File: src/rtl/breath_ctrl.sv
// breath_ctrl: LED "breathing" controller with PWM drive and colour cycling.
// Duty ramps 0 -> DUTY_MAX, holds, ramps back to 0, holds, then the colour
// index advances and the next breath starts while en_i stays high.
//
// Ports:
//   clk_i        single clock, rising edge
//   rst_i        synchronous active-high reset
//   en_i         run enable, sampled in IDLE and at the HOLD_LO exit
//   duty_o       current brightness duty (0..DUTY_MAX)
//   pwm_o        registered PWM drive, (pwm_cnt < duty) over a 255 period
//   color_idx_o  colour index 0..5
//   color_adv_o  one-cycle pulse following each colour advance
//   phase_o      state code: IDLE=0 RAMP_UP=1 HOLD_HI=2 RAMP_DOWN=3 HOLD_LO=4
//   busy_o       high whenever the FSM is not in IDLE
module breath_ctrl #(
  parameter int unsigned STEP_CYC = 4,
  parameter int unsigned HOLD_CYC = 8,
  parameter int unsigned DUTY_MAX = 255
) (
  input  logic       clk_i,
  input  logic       rst_i,
  input  logic       en_i,
  output logic [7:0] duty_o,
  output logic       pwm_o,
  output logic [2:0] color_idx_o,
  output logic       color_adv_o,
  output logic [2:0] phase_o,
  output logic       busy_o
);

  typedef enum logic [2:0] {
    IDLE    = 3'd0,
    RAMP_UP = 3'd1,
    HOLD_HI = 3'd2,
    RAMP_DN = 3'd3,
    HOLD_LO = 3'd4
  } state_t;

  localparam logic [15:0] STEP_LAST = 16'(STEP_CYC - 1);
  localparam logic [15:0] HOLD_LAST = 16'(HOLD_CYC - 1);
  localparam logic [7:0]  DMAX      = 8'(DUTY_MAX);
  localparam logic [7:0]  PWM_LAST  = 8'd254;

  // The state register is plain logic so that codes 5..7 are
  // representable and can be recovered from.
  logic [2:0]  state_q;
  logic [2:0]  state_d;
  logic [15:0] step_q;
  logic [15:0] step_d;
  logic [15:0] hold_q;
  logic [15:0] hold_d;
  logic [7:0]  duty_q;
  logic [7:0]  duty_d;
  logic [7:0]  pwm_cnt_q;
  logic [7:0]  pwm_cnt_d;
  logic        pwm_q;
  logic        pwm_d;
  logic [2:0]  color_q;
  logic [2:0]  color_d;
  logic        adv_q;
  logic        adv_d;

  logic        tick;
  logic        hold_done;
  logic        in_ramp;
  logic        in_hold;

  assign tick      = (step_q == STEP_LAST);
  assign hold_done = (hold_q == HOLD_LAST);
  assign in_ramp   = (state_q == RAMP_UP) ||
                     (state_q == RAMP_DN);
  assign in_hold   = (state_q == HOLD_HI) ||
                     (state_q == HOLD_LO);

  // Next state, duty and colour.
  always_comb begin
    state_d = state_q;
    duty_d  = duty_q;
    color_d = color_q;
    adv_d   = 1'b0;
    unique case (state_q)
      IDLE: begin
        if (en_i) begin
          state_d = RAMP_UP;
          duty_d  = 8'd0;
        end
      end
      RAMP_UP: begin
        if (tick) begin
          // Saturate at DMAX; reaching it leaves the ramp.
          if (duty_q >= DMAX - 8'd1) begin
            duty_d  = DMAX;
            state_d = HOLD_HI;
          end else begin
            duty_d = duty_q + 8'd1;
          end
        end
      end
      HOLD_HI: begin
        if (hold_done) begin
          state_d = RAMP_DN;
        end
      end
      RAMP_DN: begin
        if (tick) begin
          // Floor at zero; reaching it leaves the ramp.
          if (duty_q <= 8'd1) begin
            duty_d  = 8'd0;
            state_d = HOLD_LO;
          end else begin
            duty_d = duty_q - 8'd1;
          end
        end
      end
      HOLD_LO: begin
        if (hold_done) begin
          color_d = (color_q == 3'd5) ? 3'd0
                                      : color_q + 3'd1;
          adv_d   = 1'b1;
          duty_d  = 8'd0;
          state_d = en_i ? RAMP_UP : IDLE;
        end
      end
      default: begin
        // Unused codes fall back to IDLE; duty is left alone
        // and is cleared on the next RAMP_UP entry.
        state_d = IDLE;
      end
    endcase
  end

  // Prescaler and hold counter restart on every state entry.
  always_comb begin
    step_d = 16'd0;
    hold_d = 16'd0;
    if (state_d == state_q) begin
      if (in_ramp) begin
        step_d = tick ? 16'd0 : step_q + 16'd1;
      end
      if (in_hold) begin
        hold_d = hold_q + 16'd1;
      end
    end
  end

  // Free-running PWM period and compare on pre-edge values.
  always_comb begin
    pwm_cnt_d = (pwm_cnt_q == PWM_LAST) ? 8'd0
                                        : pwm_cnt_q + 8'd1;
    pwm_d     = (pwm_cnt_q < duty_q);
  end

  always_ff @(posedge clk_i) begin
    if (rst_i) begin
      state_q   <= IDLE;
      step_q    <= 16'd0;
      hold_q    <= 16'd0;
      duty_q    <= 8'd0;
      pwm_cnt_q <= 8'd0;
      pwm_q     <= 1'b0;
      color_q   <= 3'd0;
      adv_q     <= 1'b0;
    end else begin
      state_q   <= state_d;
      step_q    <= step_d;
      hold_q    <= hold_d;
      duty_q    <= duty_d;
      pwm_cnt_q <= pwm_cnt_d;
      pwm_q     <= pwm_d;
      color_q   <= color_d;
      adv_q     <= adv_d;
    end
  end

  assign duty_o      = duty_q;
  assign pwm_o       = pwm_q;
  assign color_idx_o = color_q;
  assign color_adv_o = adv_q;
  assign phase_o     = state_q;
  assign busy_o      = (state_q != IDLE);

endmodule

File: config.mk
export PLATFORM = asap7
export DESIGN_NAME = breath_ctrl
export DESIGN_NICKNAME = d
export VERILOG_FILES = /design/src/rtl/breath_ctrl.sv
export SDC_FILE = /design/constraint.sdc
export NUM_CORES = 1
export LEC_CHECK = 0
export ABC_AREA = 1
export BUFFER_PORTS_ARGS = -buffer_cell BUFx4_ASAP7_75t_R
export CORE_MARGIN = 1.5
export CORE_UTILIZATION = 55
export CORNER = TC
export DETAILED_ROUTE_END_ITERATION = 10
export PLACE_DENSITY = 0.78
export SYNTH_ARGS = -nofsm -noshare
export SYNTH_HDL_FRONTEND = slang
export SYNTH_SLANG_ARGS = --single-unit
File: constraint.sdc
# times in ps, capacitances in fF
create_clock -name clk_i -period 270 [get_ports clk_i]
set_input_delay 13.5 -clock clk_i [delete_from_list [all_inputs] [get_ports clk_i]]
set_output_delay 13.5 -clock clk_i [all_outputs]
set_load 2 [all_outputs]
==> flow_summary.yaml <==
finish:
  layout-drive-gt1-share: 0.3278
  syn2layout_area_growth_pct: 22.67
  antenna_cells: 0
  final_nets: 487
  stdcell_count: 551
  stdcell_area_um2: 57.98
clock_network:
  cts_tree: "built"
  clk_latency_ps: 60
  cts.clk_slew.worst_paths_ps: 51
  htree_levels: 2
  cts_buffer_depth: 2
  cts_made_buffers: 5
  root_buffer: "BUFx2"
  clock_sinks: 56
run:
  maxCapViolCount: 0
setup_path:
  worstSetupEndpointType: "flop"
  crit_top_cell: "NOR2x2"
  max_stage_delay_ps: 75
  path_buf_inv: 1
  r2r_cells: 9
  critPathArrivalTime_ps: 320
  crit_family: "simple AND/OR/NAND/NOR gates"
  timing_worst_setup_path_type: "flop to flop"
  path_max_fanout: 7
  crit_cells: 9
  worst_setup_path_start_kind: "flop"
  required_ps: 313
  critical_path.startpoint: "hold_q[0]"
  path_cells: "NOR2x2 > AND3x4 > AND4x2 > NOR2x2 > NOR2x2 > NAND2x2 > INVx2 > OAI21x1 > AOI21x1"
  cp_slowest_cell: "DFFHQNx2"
  reg2reg_from: "hold_q[0]"
power:
  total_power_uw: 462.8
  p_leak_uw: 0.05847
  vdd_ir_drop_max_mv: 2.589
  p_per_area_mw_per_mm2: 7981
placed_design:
  dp_cells: 525
  place_congestion: 0.5737
  dpl.hpwl_um: 641
  dpl_cell_area_um2: 55.49
  port_buffers: 19
grt:
  grtUsagem2: 0.1669
  grt_overflow_total: 0
  grt_usage: 0.06991
  busiest_layer: "M2"
  grt_pass1_vias: 3288
  grt_max_degree: 17
  m4_usage: 0.01376
  grt_first_pass_wirelength_mm: 1.431
  grtUsagem3: 0.1434
timing:
  min_period_ps: 277.1
  finalMaxSlewViolations: 0
  report.final.hold_viol_count: 0
  rsz0062_at_grt: "yes"
  setup_viol: 9
  finalCritPeriodShare: 1.026
  fin_setup_tns_ps: -41.54
  worstMarginPinSlew_ps: 56.20
  clock.fmax_mhz: 3609
  fin_ws_ps: -7.102
  finalClockSkew_ps: 7.371
  relSlewSlack: 0.8244
drt:
  drtAntennaViolNets: 0
  wirelength_um: 842
  dr.pass1.iters: 4
  drt-vias-per-instance: 6.379
  drtIter0Drc: 86
  num_vias: 3515
  wl_per_cell_um: 1.528
  drc: 0
status:
  status: "complete, but fails checks"
  violations: "negative setup slack"
synthesis:
  synthCells: 393
  yosysWarnings: 1
  synth_fp_nets: 396
  mappedNetlistArea_um2: 47.27
  ys_ff_latch: 56
  ys_seq_area_frac: 0.3455
  syn_area_per_cell_um2: 0.1203
  synth_cell_type_count: 34
floorplanning:
  fp.dieW_um: 12.27
  core_area_um2: 82.27
  die_h_um: 12.27
  die_area_um2: 150.6
  core.rowCount: 33
  initial_core_util: 0.5745
  io_pins: 20
worst_hold_path:
  hold_path.class: "input port to flop"
  hold_path_depth: 4
  hold_start: "en_i"
tightest hold or removal path, stage by stage:
cell and delay (ps):
BUFx4 22, INVx1 19, AO21x1 21, AOI21x1 9
cell type report:
type                            count  area [um2]
Tap cell                           66       1.925
Clock inverter                      1     0.07290
Fill cell                         420       24.29
Multi-Input combinational cell    260       27.48
Clock buffer                        7      0.6415
Inverter                           69       3.106
Sequential cell                    56       16.36
Timing Repair Buffer               92       8.398
power by group:
group	internal, uW	switching [uW]
Sequential	250	5.47
Combinational	43.2	46.8
Clock	39.8	77.2
Total	333	129
registers in the layout, indices dropped and copies added (netlist names):
name and flops:
color_adv_o 1, duty_o 8, pwm_cnt_q 8, phase_o 3, color_idx_o 3, step_q 16
hold_q 16, pwm_o 1
cells by family after synthesis:
group	count (synthesis)	share of synthesized area
fa+ha+maj	1	0.002776
xor+xnor	4	0.01357
simple gates	180	0.3812
buf+inv	78	0.08143
compound gates	74	0.1755
flops	56	0.3455
through the flow:
stage	hold WS (ps)	worst slack [ps]	util
finish	6.155	-7.102	0.7048
global route	4.710	-14.22	0.7048
CTS	-25.05	-6.533	0.6941
detailed placement	46.83	-2.611	0.6745
global placement	45.94	-0.1888	0.6745
floorplan	25.41	-3.920	-
what timing repair did:
item,4_1_cts,5_1_grt
gates cloned,0,1
hold buffers,4,3
endpoints found under the setup margin,14,29
hold endpoints to repair,11,9
resized for setup,3,3
setup buffers,6,4
pin swaps,8,13
Yosys cell counts, drive strengths merged:
cell / count / area share
DFFHQN: 56 / 0.35
OR3: 3 / 0.0056
NAND3: 9 / 0.033
MAJ: 1 / 0.0028
OA22: 1 / 0.0031
INV: 69 / 0.065
OA21: 15 / 0.032
AND4: 9 / 0.020
OR4: 3 / 0.0065
AND2: 14 / 0.026
NOR2: 47 / 0.092
NOR3: 8 / 0.030
OR2: 1 / 0.0019
NAND2: 42 / 0.080
AOI221: 1 / 0.0043
XOR2: 4 / 0.014
BUF: 9 / 0.016
OAI21: 13 / 0.032
AO21: 22 / 0.041
AO22: 2 / 0.0056
AND3: 44 / 0.086
AOI22: 2 / 0.0062
AOI21: 12 / 0.030
AOI211: 5 / 0.019
AO221: 1 / 0.0031
worst paths after layout:
path	endpoint	slack, ps
worst min-delay path	phase_o[0]	6
worst max register to register	duty_o[2]	-7
worst min register to register	color_idx_o[0]	64
worst max-delay path	duty_o[2]	-7
routing by layer:
metal  wire [um]  part of all wire
M2           343              0.41
M3           420              0.50
M4            63             0.075
M5            15             0.018
M6             0                 0
M7             0                 0
layout by cell type, fill, tap and decap left out:
cell type,n
NAND3x2,2
AND4x2,1
AND3x4,2
INVx2,6
BUFx6f,3
NAND2x1,39
NOR3x2,1
AND4x1,8
AOI21x1,12
OR2x2,1
NOR3x1,7
DFFHQNx1,54
INVx3,1
OR4x1,3
NAND3x1,7
BUFx10,1
OA22x2,1
BUFx3,63
AO22x1,2
BUFx2,13
XOR2x2,4
AND2x2,14
INVx1,63
NAND2x2,3
MAJx2,1
BUFx4,19
OAI21x1,13
OA21x2,15
DFFHQNx2,2
AOI22x1,2
AOI221x1,1
AO221x1,1
AND3x1,42
NOR2x2,6
AOI211x1,5
AO21x1,22
NOR2x1,42
OR3x1,3
No activity file was read; power rests on OpenSTA's default activity.
